**src/rtl/regfile_we_sync.sv**
```systemverilog
// regfile_we_sync
// Clocked write side of a 74HCT670-style register file. The asynchronous
// active-low write strobe is double-synchronised into the clk domain and its
// low width is measured in clock cycles. The held address/data is committed on
// the strobe's rising edge only when the pulse was at least MIN_LOW_CYCLES
// long; shorter pulses are rejected and flagged.
//
// Ports:
//   clk          system clock, rising-edge active
//   _reset       asynchronous active-low reset
//   _we          asynchronous active-low write strobe
//   wr_addr      write address (stable from strobe fall through commit-1)
//   wr_data      write data (same stability rule)
//   rd_addr      read address
//   rd_data      mem[rd_addr], combinational, no write bypass
//   wr_done      one-cycle pulse per committed write
//   short_pulse  one-cycle pulse per rejected (too-short) write
//   short_err    sticky flag of any rejected write, cleared by reset only
//   write_count  committed-write counter, wraps 255 -> 0
module regfile_we_sync #(
  parameter int WIDTH          = 8,
  parameter int ADDR_BITS      = 2,
  parameter int MIN_LOW_CYCLES = 2
) (
  input  logic                 clk,
  input  logic                 _reset,
  input  logic                 _we,
  input  logic [ADDR_BITS-1:0] wr_addr,
  input  logic [WIDTH-1:0]     wr_data,
  input  logic [ADDR_BITS-1:0] rd_addr,
  output logic [WIDTH-1:0]     rd_data,
  output logic                 wr_done,
  output logic                 short_pulse,
  output logic                 short_err,
  output logic [7:0]           write_count
);

  localparam int DEPTH = 1 << ADDR_BITS;
  localparam logic [7:0] MIN_LOW = 8'(MIN_LOW_CYCLES);

  typedef enum logic {
    IDLE = 1'b0,
    LOW  = 1'b1
  } state_t;

  state_t                 state, state_next;
  logic                   s1, s2;
  logic [7:0]             low_count, low_count_next;
  logic [ADDR_BITS-1:0]   hold_addr, hold_addr_next;
  logic [WIDTH-1:0]       hold_data, hold_data_next;
  logic                   commit, reject;
  logic [WIDTH-1:0]       mem [DEPTH];

  // Two-flop synchroniser; idle level of the strobe is high.
  always_ff @(posedge clk or negedge _reset) begin
    if (!_reset) begin
      s1 <= 1'b1;
      s2 <= 1'b1;
    end else begin
      s1 <= _we;
      s2 <= s1;
    end
  end

  // Next-state, width measurement and commit/reject decision.
  always_comb begin
    state_next     = state;
    low_count_next = low_count;
    hold_addr_next = hold_addr;
    hold_data_next = hold_data;
    commit         = 1'b0;
    reject         = 1'b0;
    case (state)
      IDLE: begin
        if (!s2) begin
          state_next     = LOW;
          low_count_next = 8'd1;
          hold_addr_next = wr_addr;
          hold_data_next = wr_data;
        end else begin
          state_next = IDLE;
        end
      end
      LOW: begin
        if (!s2) begin
          // Saturate so a very long pulse still counts as valid.
          if (low_count != 8'hFF) begin
            low_count_next = low_count + 8'd1;
          end else begin
            low_count_next = low_count;
          end
          // Last capture before the rising edge wins.
          hold_addr_next = wr_addr;
          hold_data_next = wr_data;
        end else begin
          if (low_count >= MIN_LOW) begin
            commit = 1'b1;
          end else begin
            reject = 1'b1;
          end
          state_next     = IDLE;
          low_count_next = 8'd0;
        end
      end
      default: begin
        state_next     = IDLE;
        low_count_next = 8'd0;
      end
    endcase
  end

  // FSM state, width counter and held write operands.
  always_ff @(posedge clk or negedge _reset) begin
    if (!_reset) begin
      state     <= IDLE;
      low_count <= 8'd0;
      hold_addr <= '0;
      hold_data <= '0;
    end else begin
      state     <= state_next;
      low_count <= low_count_next;
      hold_addr <= hold_addr_next;
      hold_data <= hold_data_next;
    end
  end

  // Registered status pulses, sticky error and commit counter.
  always_ff @(posedge clk or negedge _reset) begin
    if (!_reset) begin
      wr_done     <= 1'b0;
      short_pulse <= 1'b0;
      short_err   <= 1'b0;
      write_count <= 8'd0;
    end else begin
      wr_done     <= commit;
      short_pulse <= reject;
      if (reject) begin
        short_err <= 1'b1;
      end
      if (commit) begin
        write_count <= write_count + 8'd1;
      end
    end
  end

  // Register file storage; written only on a committed pulse.
  always_ff @(posedge clk or negedge _reset) begin
    if (!_reset) begin
      for (int i = 0; i < DEPTH; i++) begin
        mem[i] <= '0;
      end
    end else begin
      if (commit) begin
        mem[hold_addr] <= hold_data;
      end
    end
  end

  assign rd_data = mem[rd_addr];

endmodule

```
**config.mk**
```make
export PLATFORM = ihp-sg13g2
export DESIGN_NAME = regfile_we_sync
export DESIGN_NICKNAME = d
export VERILOG_FILES = /design/src/rtl/regfile_we_sync.sv
export SDC_FILE = /design/constraint.sdc
export NUM_CORES = 1
export LEC_CHECK = 0
export BUFFER_PORTS_ARGS = -buffer_cell sg13g2_buf_4
export CELL_PAD_IN_SITES_DETAIL_PLACEMENT = 1
export CELL_PAD_IN_SITES_GLOBAL_PLACEMENT = 1
export CORE_MARGIN = 20
export CORE_UTILIZATION = 40
export DETAILED_ROUTE_END_ITERATION = 16
export PLACE_DENSITY = 0.8
export SLEW_MARGIN = 20
export SYNTH_ARGS = -nofsm -noshare
export SYNTH_HDL_FRONTEND = slang
export SYNTH_SLANG_ARGS = --single-unit
export TNS_END_PERCENT = 10
```
**constraint.sdc**
```tcl
create_clock -name clk -period 1.05 [get_ports clk]
set_clock_uncertainty 0.1 [all_clocks]
set_input_delay 0.21 -clock clk [delete_from_list [all_inputs] [get_ports clk]]
set_output_delay 0.21 -clock clk [all_outputs]
set_load 0.02 [all_outputs]
```
# Word level (Yosys, flattened, before mapping)

Index checks and enable logic that the tools add are counted.

Input port bits: 15
Register bits: 64
Output and inout port bits: 19
Word-level logic and storage cells: 47

Bitwise operators: 3
Equal/unequal tests: 3
Order comparisons: 4
Reductions and logical operators: 2
Multiplexer cells: 19
Add/sub/neg operators: 2

Operator list:

| kind                | count |
|---|---|
| $mux 8              | 7 |
| $bwmux 32           | 1 |
| $add 8x1->8 const B | 2 |
| $bmux 8 s2          | 1 |
| $demux 8 s2         | 1 |
| $pmux 8 s2          | 1 |
| $ge 8x2->1 const B  | 1 |
| $ne 8x8->1 const B  | 1 |
| $mux 1              | 7 |
| $ge 3x3->1 const B  | 2 |
| $not 2->3           | 2 |
| $lt 3x1->1 const B  | 1 |
| $ne 3x1->1 const B  | 1 |
| $mux 2              | 1 |
| $ne 2x2->1 const B  | 1 |
| $reduce_and 2->1    | 1 |
| $logic_and 1x1->1   | 1 |
| $not 1->1           | 1 |

# Logic depth before layout (Yosys ltp)

Gate-level depths: netlist (run 1).

Word-level depth: 6
Depth in mapped cells: 7
Gate-level depth less buffers: 4

# Worst setup path after synthesis (run 1)

Ideal clock, no wire load.

Path kind: input to output
From: in rd_addr[0]
To: out rd_data[0]
Arrival time: 0.836 ns
Data required time: 0.740 ns
Stages: 2
Setup slack: -0.096 ns
Path buffers: 1
Path through: buf_1 -> mux4_1

Longest elaborated chain between the ends: 4

Ends and longest elaborated chain:

| element                                    | RTL line | source |
|---|---|---|
| from (decl)                                | 30       | `input logic [ADDR_BITS-1:0] rd_addr,` |
| $not 2->3 (implied by the code)            | 159      | `assign rd_data = mem[rd_addr];` |
| $bmux 8 s2                                 | 159      |  |
| $mux 8 (implied by the code) (2 in series) | 159      |  |
| to (decl)                                  | 31       | `output logic [WIDTH-1:0] rd_data,` |

No other way between the ends. The select of a mux whose other input is x is not followed.

# Worst setup path in the final report (run 1)

From: reg mem[8] in the netlist's numbering
To: out rd_data[0]

Longest elaborated chain between the ends: 3

Ends and longest elaborated chain:

| element                                    | RTL line | source |
|---|---|---|
| from (decl)                                | 52       | `logic [WIDTH-1:0] mem [DEPTH];` |
| from (signal, indexed assignment)          | 154      | `mem[hold_addr] <= hold_data;` |
| $bmux 8 s2                                 | 159      |  |
| $mux 8 (implied by the code) (2 in series) | 159      |  |

No other way between the ends. The select of a mux whose other input is x is not followed.

==> summary.txt, run 1 <==
Timing
  – Max-fanout violation count: 1
  – Min Tclk post-route: 1150 ps
  – Slew Limit Fails: 0
  – Final WS setup: -100 ps
  – Fmax: 869 MHz
  – Worst hold slack: 63.0 ps
  – Tcrit/Tclk final: 110%
  – Final Hold Vio Count: 0
  – Setup violations, final: 10
  – RSZ-0062 raised after global routing: yes
  – Worst-Margin Slew: 192 ps
  – Relative slew slack: 92.4%

Routing
  – Via density: 6.10
  – DRT iter0 DRCs: 66
  – Top Metal Used: Metal4
  – Vias post-DR: 1800
  – Metal3 routed WL: 3600 um
  – Metal4 WL: 52 um
  – Final WL: 8630 um
  – Wire length on Metal2: 4980 um
  – DRC viols: 0
  – Pre-Repair DR Iteration Count: 4
  – Routed length per instance: 29.3 um
  – Antenna Nets Post-Route: 0

Clock tree
  – Root buffer cell: buf_4
  – TritonCTS clock tree: built
  – H-tree depth: 4
  – Reg clk slew, reported paths: 30 ps
  – Clock Tree Buf Depth: 2
  – Clock sink total: 64
  – Skew-Pair Late Insertion Delay: 330 ps
  – TritonCTS Buffers: 17

Critical path
  – Register-to-Register Path Depth: 6
  – Flop-to-flop setup slack: -10 ps
  – Origin of the critical flop-to-flop path: low_count[3]
  – Cells along the critical path: mux4_1, buf_8
  – Crit path kind: reg2out
  – Crit. End Element: primary output
  – CP peak stage delay: 230 ps
  – Worst-path maximum fanout: 2
  – Reg2reg end: low_count[6]
  – Worst path arrival time: 840 ps
  – Critical Path Source Type: register
  – WP data required: 740 ps
  – Critical-path top delay cell: mux4_1

Place
  – Worst slack at placement: -46.0 ps
  – Placed cell areas: 5830 um^2
  – PortBufs: 33
  – RePlAce Congestion: 0.504
  – Hpwl dp: 6510 um

Cells and area
  – Layout area overhead: 29.5%
  – Final-stage net count: 312
  – Fillers: 716
  – Post-route cell area: 6540 um^2
  – Commonest non-fill, non-tap cell in the layout: dfrbpq_1
  – Fraction of layout cells with a size suffix above 1: 32.9%
  – Most frequent cells in the layout: dfrbpq_1, mux2_1, buf_4
  – Final core occ: 53.4%
  – N_diodes: 0

Outcome
  – Status: finished with violations
  – Failing checks: max-fanout violations, negative setup slack

Floorplanning
  – FP Rows: 29
  – Std-Cell Core Area: 12300 um^2
  – Die width: 152 um
  – N_taps: 0
  – I/O pins: 34
  – Die Y: 152 um
  – Die ar.: 23200 um^2
  – Initial core utilization: 41.2%

Min path
  – Worst Hold Class: in2async

Power
  – Sw Share: 17.2%
  – Clock Power Share: 25.7%
  – Largest vdd supply drop: 0.00826 V
  – Pwr dens: 1060 nW/um^2
  – Net Sw Power: 1190 uW
  – Combinational group share of total power: 14.5%
  – Power Total: 6940 uW
  – Internal Power: 5740 uW
  – Sequential Power Share: 59.8%
  – Leakage power total: 0.390 uW

Logic synthesis
  – Syn. warnings: 1
  – Cell count after synthesis: 203
  – Register area share after synthesis: 62.0%
  – Syn Area/Cell: 24.9 um^2
  – Synthesized Nets: 218
  – Synthesized area: 5050 um^2
  – Post-synth cell types: 25
  – Synth Register Bits: 64

Global routing
  – Vias in the first global route: 2078
  – Initial antenna violation count: 0
  – First-pass GRT wire length: 13800 um
  – Pin count of the biggest net entering global routing: 17
  – GR Overflow Total: 0
  – Gr usage total: 5.38%

Flow run
  – Max-cap check violation count: 0
==> sequential cells by signal, indices dropped and copies added (netlist names) <==
signal and cells:
mem 32, hold_data 8, low_count 8, write_count 8, hold_addr 2, s1 1
s2 1, short_err 1, short_pulse 1, state 1, wr_done 1
==> stage by stage <==
step	instances	setup TNS (ps)
global route	295	-3040
floorplan	203	-553
detailed placement	265	-528
global placement	265	-7.05
CTS	293	-1380
finish	295	-572
==> worst max-delay path by stage <==
stage                  from         end  slack, ps
6_report             mem[8]  rd_data[0]       -100
5_1_grt              mem[8]  rd_data[0]       -160
4_1_cts              mem[8]  rd_data[0]       -110
3_5_place_dp   low_count[5]     mem[17]        -50
3_3_place_gp   low_count[5]     mem[23]         -5
2_1_floorplan  low_count[1]     mem[24]        -50
==> final cells by class <==
class                      instances  area, um^2  area share, %
sequential                        64        3160           48.3
timing repair buffer              86        1160           17.8
multi-input combinational        123        1800           27.5
inverter                           5        27.2          0.416
clock buffer                      17         392           5.99
==> critical path, delay by kind of cell, from the launching register on <==
kind | cells | cell delay, ps
mux | 1 | 230
flops | 1 | 190
buf+inv | 1 | 100
==> cell usage after synthesis, drive strengths merged <==
master  number  area [um^2]
a21o         1         12.7
a21oi        2         23.6
a22oi        3         32.5
and2         3         27.2
and4         1         14.5
buf         11          127
dfrbpq      64         3140
inv          5         27.2
mux2        41          744
mux4         8          305
nand2       15          109
nand2b       1         14.5
nand3        7         63.5
nand4        4         43.5
nor2         9         65.3
nor3         6         54.4
nor4         1         21.8
o21ai       11         99.8
or2          2         18.1
xnor2        7          102
xor2         1         14.5
==> power groups by stage <==
| stage | combinational (uW) | clock, uW | sequential (uW) |
|---|---|---|---|
| after floorplan | 455 | 0 | 4120 |
| after global placement | 852 | 0 | 4120 |
| after detailed placement | 873 | 0 | 4140 |
| after CTS | 981 | 1820 | 4120 |
| after global routing | 1070 | 1910 | 4190 |
| final | 1010 | 1790 | 4140 |
==> cell families after synthesis <==
family	Yosys count	share of synthesized area, %
and+or+nand+nor	49	8.54
DFF	64	62.0
muxes	49	20.7
buffers and inverters	16	3.05
AOI/OAI and AO/OA	17	3.34
xor gates and xnor gates	8	2.30
==> routing by layer <==
layer / up-vias / track usage [%]
Metal4: 0 / 0.0197
Metal1: 977 / -
Metal5: - / 0
Metal2: 809 / 13.8
Metal3: 14 / 8.31
==> repair_timing <==
action / in CTS / in global routing
gates cloned: 0 / 0
setup buffers: 0 / 2
endpoints found under the setup margin: 38 / 59
resized for setup: 11 / 21
pin swaps: 3 / 4
hold endpoints to repair: 11 / 0
hold buffers: 11 / 0
(Power assumes the default switching activity.)
==> run 2, diff against run 1 <==
--- a/config.mk
+++ b/config.mk
@@ -6,7 +6,7 @@
 export NUM_CORES = 1
 export LEC_CHECK = 0
 export BUFFER_PORTS_ARGS = -buffer_cell sg13g2_buf_4
-export CELL_PAD_IN_SITES_DETAIL_PLACEMENT = 1
+export CELL_PAD_IN_SITES_DETAIL_PLACEMENT = 0
 export CELL_PAD_IN_SITES_GLOBAL_PLACEMENT = 1
 export CORE_MARGIN = 20
 export CORE_UTILIZATION = 40
==> summary.txt, run 2 (synthesized netlist as in run 1, its figures left out) <==
Place
  – Placed instance count: 265
  – Hpwl dp: 5870 um
  – PortBufs: 33
  – RePlAce Congestion: 0.504

Min path
  – Worst Hold Class: in2async

Critical path
  – Cells along the critical path: mux4_1, buf_8
  – WP data required: 740 ps
  – CP top delay family: multiplexers
  – Critical-path top delay cell: mux4_1
  – Critical Path Source Type: register
  – Crit. End Element: primary output
  – Crit path kind: reg2out
  – Buf/Inv on CP: 1
  – CP peak stage delay: 220 ps
  – Worst path arrival time: 830 ps
  – Worst-path maximum fanout: 2

Cells and area
  – Finished Layout Cells: 294
  – Layout area overhead: 29.1%
  – Final-stage net count: 311
  – Most frequent cells in the layout: dfrbpq_1, mux2_1, buf_4
  – Fraction of layout cells with a size suffix above 1: 32.3%
  – Max reg flops: 32
  – N_diodes: 0
  – Fillers: 638
  – Commonest non-fill, non-tap cell in the layout: dfrbpq_1
  – Reg with most FFs: mem

Timing
  – Worst hold slack: 79.3 ps
  – RSZ-0062 raised after global routing: yes
  – Slew Limit Fails: 0
  – Final Hold Vio Count: 0
  – Worst-Margin Slew: 250 ps
  – Final TNS setup: -464 ps
  – Final WS setup: -88.7 ps
  – Min Tclk post-route: 1140 ps
  – Tcrit/Tclk final: 108%
  – Fmax: 878 MHz
  – Max-fanout violation count: 1
  – Relative slew slack: 90.0%
  – Setup violations, final: 10

Floorplanning
  – I/O pins: 34
  – Initial core utilization: 41.2%
  – Die ar.: 23200 um^2
  – Die Y: 152 um
  – Die width: 152 um
  – Std-Cell Core Area: 12300 um^2
  – FP Rows: 29
  – N_taps: 0

Routing
  – Pre-Repair DR Iteration Count: 4
  – Vias post-DR: 1757
  – Via density: 5.98
  – Final WL: 7890 um
  – Antenna Nets Post-Route: 0
  – DRT iter0 DRCs: 30
  – Routed length per instance: 26.8 um
  – DRC viols: 0

Clock tree
  – TritonCTS Buffers: 17
  – Clock sink total: 64
  – H-tree depth: 4
  – Reg clk slew, reported paths: 30 ps
  – Clock Tree Buf Depth: 2
  – Root buffer cell: buf_4
  – Skew-Pair Late Insertion Delay: 320 ps
  – TritonCTS clock tree: built

Global routing
  – Initial antenna violation count: 0
  – Pin count of the biggest net entering global routing: 17
  – Gr usage total: 4.88%
  – GR Overflow Total: 0
  – Vias in the first global route: 1937
  – First-pass GRT wire length: 12500 um

Outcome
  – Failing checks: max-fanout violations, negative setup slack
  – Status: finished with violations

Power
  – Internal Power: 5720 uW
  – Net Sw Power: 1150 uW
  – Pwr dens: 1050 nW/um^2
  – Sequential Power Share: 60.0%
  – Sw Share: 16.8%
  – Largest vdd supply drop: 0.0143 V
  – Power Total: 6870 uW
  – Combinational group share of total power: 14.2%
  – Leakage power total: 0.414 uW
  – Clock Power Share: 25.7%

Flow run
  – Max-cap check violation count: 0
[run 2: power groups by stage]
stage	logic, uW	clock network [uW]	registers [uW]
final	979	1770	4130
after global routing	1050	1900	4160
after CTS	903	1800	4110
after detailed placement	860	0	4130
after global placement	852	0	4120
after floorplan	455	0	4120
[run 2: cell type report]
class | count | area [um^2] | share of cell area (%)
clock buffers | 17 | 392 | 6.00
multi-input cells | 123 | 1800 | 27.5
flip-flops and latches | 64 | 3160 | 48.4
inverters | 5 | 27.2 | 0.417
repair buffers | 85 | 1150 | 17.7
[run 2: metal layers]
layer   vias up  global-route usage, %  wire length (um)
Metal3        8                   8.38              3550
Metal1      971                      -                 -
Metal2      778                   11.4              4320
Metal5        -                      0                 0
Metal4        0                      0                18
[run 2: worst reg2reg max path, stage by stage, from the launching register on]
cell and delay, ps:
dfrbpq_2 190, buf_2 80, nand3_1 140, buf_4 140
nor3_1 110, o21ai_1 80, mux2_1 110
[run 2: worst paths after layout]
check / from / end / slack, ps / cells after the start
hold / removal: _reset / mem[16] / 80 / 2
hold reg to reg: s1 / s2 / 100 / 0
setup / recovery: mem[8] / rd_data[0] / -90 / 2
max in group asynchronous: _reset / mem[6] / 540 / 3
setup reg to reg: low_count[2] / low_count[6] / -10 / 6
min in group clk: s1 / s2 / 100 / 0
[run 2: repair_timing]
item,in CTS,in global routing
hold buffers,11,0
setup buffers,0,1
gates resized for setup,8,22
setup endpoints to repair,27,57
pin swaps,0,6
endpoints found under the hold margin,11,0
[run 2: metrics by stage]
| step | util (%) | setup slack, ps | area [um^2] |
|---|---|---|---|
| 6_report | 53.2 | -88.7 | 6530 |
| 4_1_cts | 52.4 | -97.5 | 6420 |
| 2_1_floorplan | - | -51.4 | 5060 |
| 3_5_place_dp | 47.5 | -14.4 | 5830 |
| 5_1_grt | 53.2 | -146 | 6530 |
| 3_3_place_gp | 47.5 | -4.81 | 5830 |
==> run 3, diff against run 2 <==
--- a/config.mk
+++ b/config.mk
@@ -5,6 +5,7 @@
 export SDC_FILE = /design/constraint.sdc
 export NUM_CORES = 1
 export LEC_CHECK = 0
+export ABC_AREA = 1
 export BUFFER_PORTS_ARGS = -buffer_cell sg13g2_buf_4
 export CELL_PAD_IN_SITES_DETAIL_PLACEMENT = 0
 export CELL_PAD_IN_SITES_GLOBAL_PLACEMENT = 1
==> constraint.sdc (replaced) <==
create_clock -name clk -period 1.2 [get_ports clk]
set_clock_uncertainty 0.1 [all_clocks]
set_input_delay 0.24 -clock clk [delete_from_list [all_inputs] [get_ports clk]]
set_output_delay 0.24 -clock clk [all_outputs]
set_load 0.02 [all_outputs]
==> summary.txt, run 3 <==
Timing
  – Final Hold Vio Count: 0
  – Setup violations, final: 0
  – Worst-Margin Slew: 234 ps
  – Tcrit/Tclk final: 99.9%
  – Final TNS setup: 0 ps
  – RSZ-0062 raised after global routing: yes
  – Min Tclk post-route: 1200 ps
  – Fmax: 834 MHz
  – Max-fanout violation count: 1
  – Relative slew slack: 90.7%
  – Slew Limit Fails: 0
  – Final WS setup: 0.607 ps

Flow run
  – Max-cap check violation count: 0

Critical path
  – Critical Path Source Type: primary input
  – CP dominant cell by count: buf_4
  – Crit path kind: in2out
  – Critical-path top delay cell: buf_1
  – Buf/Inv on CP: 3
  – Worst-path maximum fanout: 8
  – Register-to-Register Path Depth: 7
  – CP top delay family: buffers and inverters
  – Origin of the critical flop-to-flop path: low_count[1]
  – Critical Path Stages: 5
  – Crit. End Element: primary output
  – Setup crit start: rd_addr[0]
  – Worst path arrival time: 860 ps
  – Cells along the critical path: buf_4, buf_1, a21oi_1, a22oi_1, buf_4
  – WP data required: 860 ps
  – CP peak stage delay: 180 ps

Min path
  – Worst Hold Class: reg2reg
  – Min-Delay Startpoint: s1
  – Hold-critical path depth: 0

Power
  – Leakage power total: 0.408 uW
  – Pwr dens: 918 nW/um^2
  – Largest vdd supply drop: 0.00757 V

Floorplanning
  – Std-Cell Core Area: 12600 um^2
  – Die ar.: 24000 um^2
  – Die width: 155 um
  – Initial core utilization: 42.0%
  – I/O pins: 34
  – FP Rows: 29
  – Die Y: 155 um
  – N_taps: 0

Cells and area
  – Most frequent cells in the layout: nand2_1, dfrbpq_1, buf_1
  – Reg with most FFs: mem
  – Fraction of layout cells with a size suffix above 1: 25.7%
  – Commonest non-fill, non-tap cell in the layout: nand2_1
  – Max reg flops: 32
  – Post-route cell area: 6780 um^2
  – Final-stage net count: 406
  – Layout area overhead: 28.3%
  – N_diodes: 0
  – Final core occ: 53.9%

Logic synthesis
  – Synthesized area: 5290 um^2
  – Most frequent cells after synthesis: dfrbpq_1, nand2_1, inv_1, o21ai_1, a21oi_1
  – Syn. warnings: 1
  – Post-synth cell types: 25
  – Synth Register Bits: 64
  – Biggest area consumer among synthesized cells: dfrbpq_1
  – Post-synth top area share: 59.3%
  – Synthesized Nets: 309
  – Ys flop type: dfrbpq_1
  – Cell count after synthesis: 294
  – Top post-synthesis cells by area: dfrbpq_1, nand2_1, mux2_1
  – Syn Area/Cell: 18.0 um^2
  – Count leader, synth: dfrbpq_1
  – Register area share after synthesis: 59.3%

Clock tree
  – Clock sink total: 64
  – H-tree depth: 4
  – Clock Tree Buf Depth: 2
  – TritonCTS clock tree: built
  – Reg clk slew, reported paths: 30 ps
  – Skew-Pair Late Insertion Delay: 340 ps
  – TritonCTS Buffers: 17
  – Root buffer cell: buf_4

Routing
  – Pre-Repair DR Iteration Count: 4
  – DRC viols: 0
  – Vias post-DR: 2235
  – Via density: 5.53
  – Top Metal Used: Metal4
  – DRT iter0 DRCs: 117
  – Final WL: 9230 um
  – Antenna Nets Post-Route: 0
  – Metal3 routed WL: 4060 um
  – Wire length on Metal2: 5070 um
  – Metal4 WL: 98 um
  – Routed length per instance: 22.8 um

Place
  – Placed cell areas: 5920 um^2
  – Worst slack at placement: 14.4 ps
  – RePlAce Congestion: 0.494
  – PortBufs: 33
  – Hpwl dp: 6630 um

Outcome
  – Status: finished with violations
  – Failing checks: max-fanout violations

Global routing
  – GR Overflow Total: 0
  – Vias in the first global route: 2414
  – First-pass GRT wire length: 14800 um
  – Pin count of the biggest net entering global routing: 17
  – Initial antenna violation count: 0
  – Gr usage total: 5.62%
## run 3: cell types whose count changed after synthesis, sizes merged, moves of 3 or more
cell and delta:
xnor2 -3, and2 -3, o21ai +16, mux4 -8, nand4 -3, inv +36, a21oi +19, nand3 +10
mux2 -25, a22oi +5, nand2 +46
## run 3: worst reg2reg max path, stage by stage (launching register included)
cell	delay [ps]
dfrbpq_2	190
inv_1	50
nand4_1	170
nor2_1	120
nor2_2	80
nand3_1	60
buf_8	100
mux2_1	170
## run 3: cells by family (layout without fill, tap and decap cells)
family / after synthesis / count (layout) / synth area share (%)
DFF: 64 / 64 / 59.3
AOI/OAI and AO/OA: 56 / 56 / 9.88
buffers and inverters: 52 / 162 / 7.66
xor gates and xnor gates: 7 / 7 / 1.92
muxes: 16 / 16 / 5.49
and+or+nand+nor: 99 / 99 / 15.7
## run 3: layout make-up
type / instances / area, um^2
Fill cell: 692 / 5800
Sequential cell: 64 / 3160
Multi-Input combinational cell: 178 / 1780
Timing Repair Buffer: 89 / 1100
Clock buffer: 32 / 501
Inverter: 41 / 230
## run 3: metal layers
| layer | vias up | GRT usage [%] |
|---|---|---|
| Metal2 | 999 | 14.2 |
| Metal4 | 0 | 0 |
| Metal3 | 18 | 8.95 |
| Metal1 | 1218 | - |
| Metal5 | - | 0 |
## run 3: power breakdown
part | switching (uW) | internal, uW | total (uW)
combinational | 359 | 399 | 758
clock | 621 | 1140 | 1770
sequential | 190 | 3510 | 3700
total | 1170 | 5050 | 6220
## run 3: worst paths after layout
kind	slack (ps)	to
min	100	s2
max reg2reg	40	mem[10]
min reg2reg	100	s2
min in group asynchronous	380	write_count[7]
max in group asynchronous	300	hold_data[7]
max	0.6	rd_data[0]
## run 3: stage by stage
| stage | power, uW | hold slack, ps | instances |
|---|---|---|---|
| finish | 6220 | 96.1 | 404 |
| global route | 6480 | 102 | 404 |
| CTS | 6210 | 5.69 | 397 |
| detailed placement | 4420 | 86.3 | 354 |
| global placement | 4400 | 85.0 | 354 |
| floorplan | 4070 | 83.6 | 294 |
## run 3: what timing repair did
action / 4_1_cts / 5_1_grt
gates cloned: 0 / 0
setup endpoints to repair: 4 / 52
resized for setup: 3 / 32
setup buffers: 1 / 5
hold endpoints to repair: 10 / 4
hold buffers: 10 / 2
pin swaps: 5 / 13
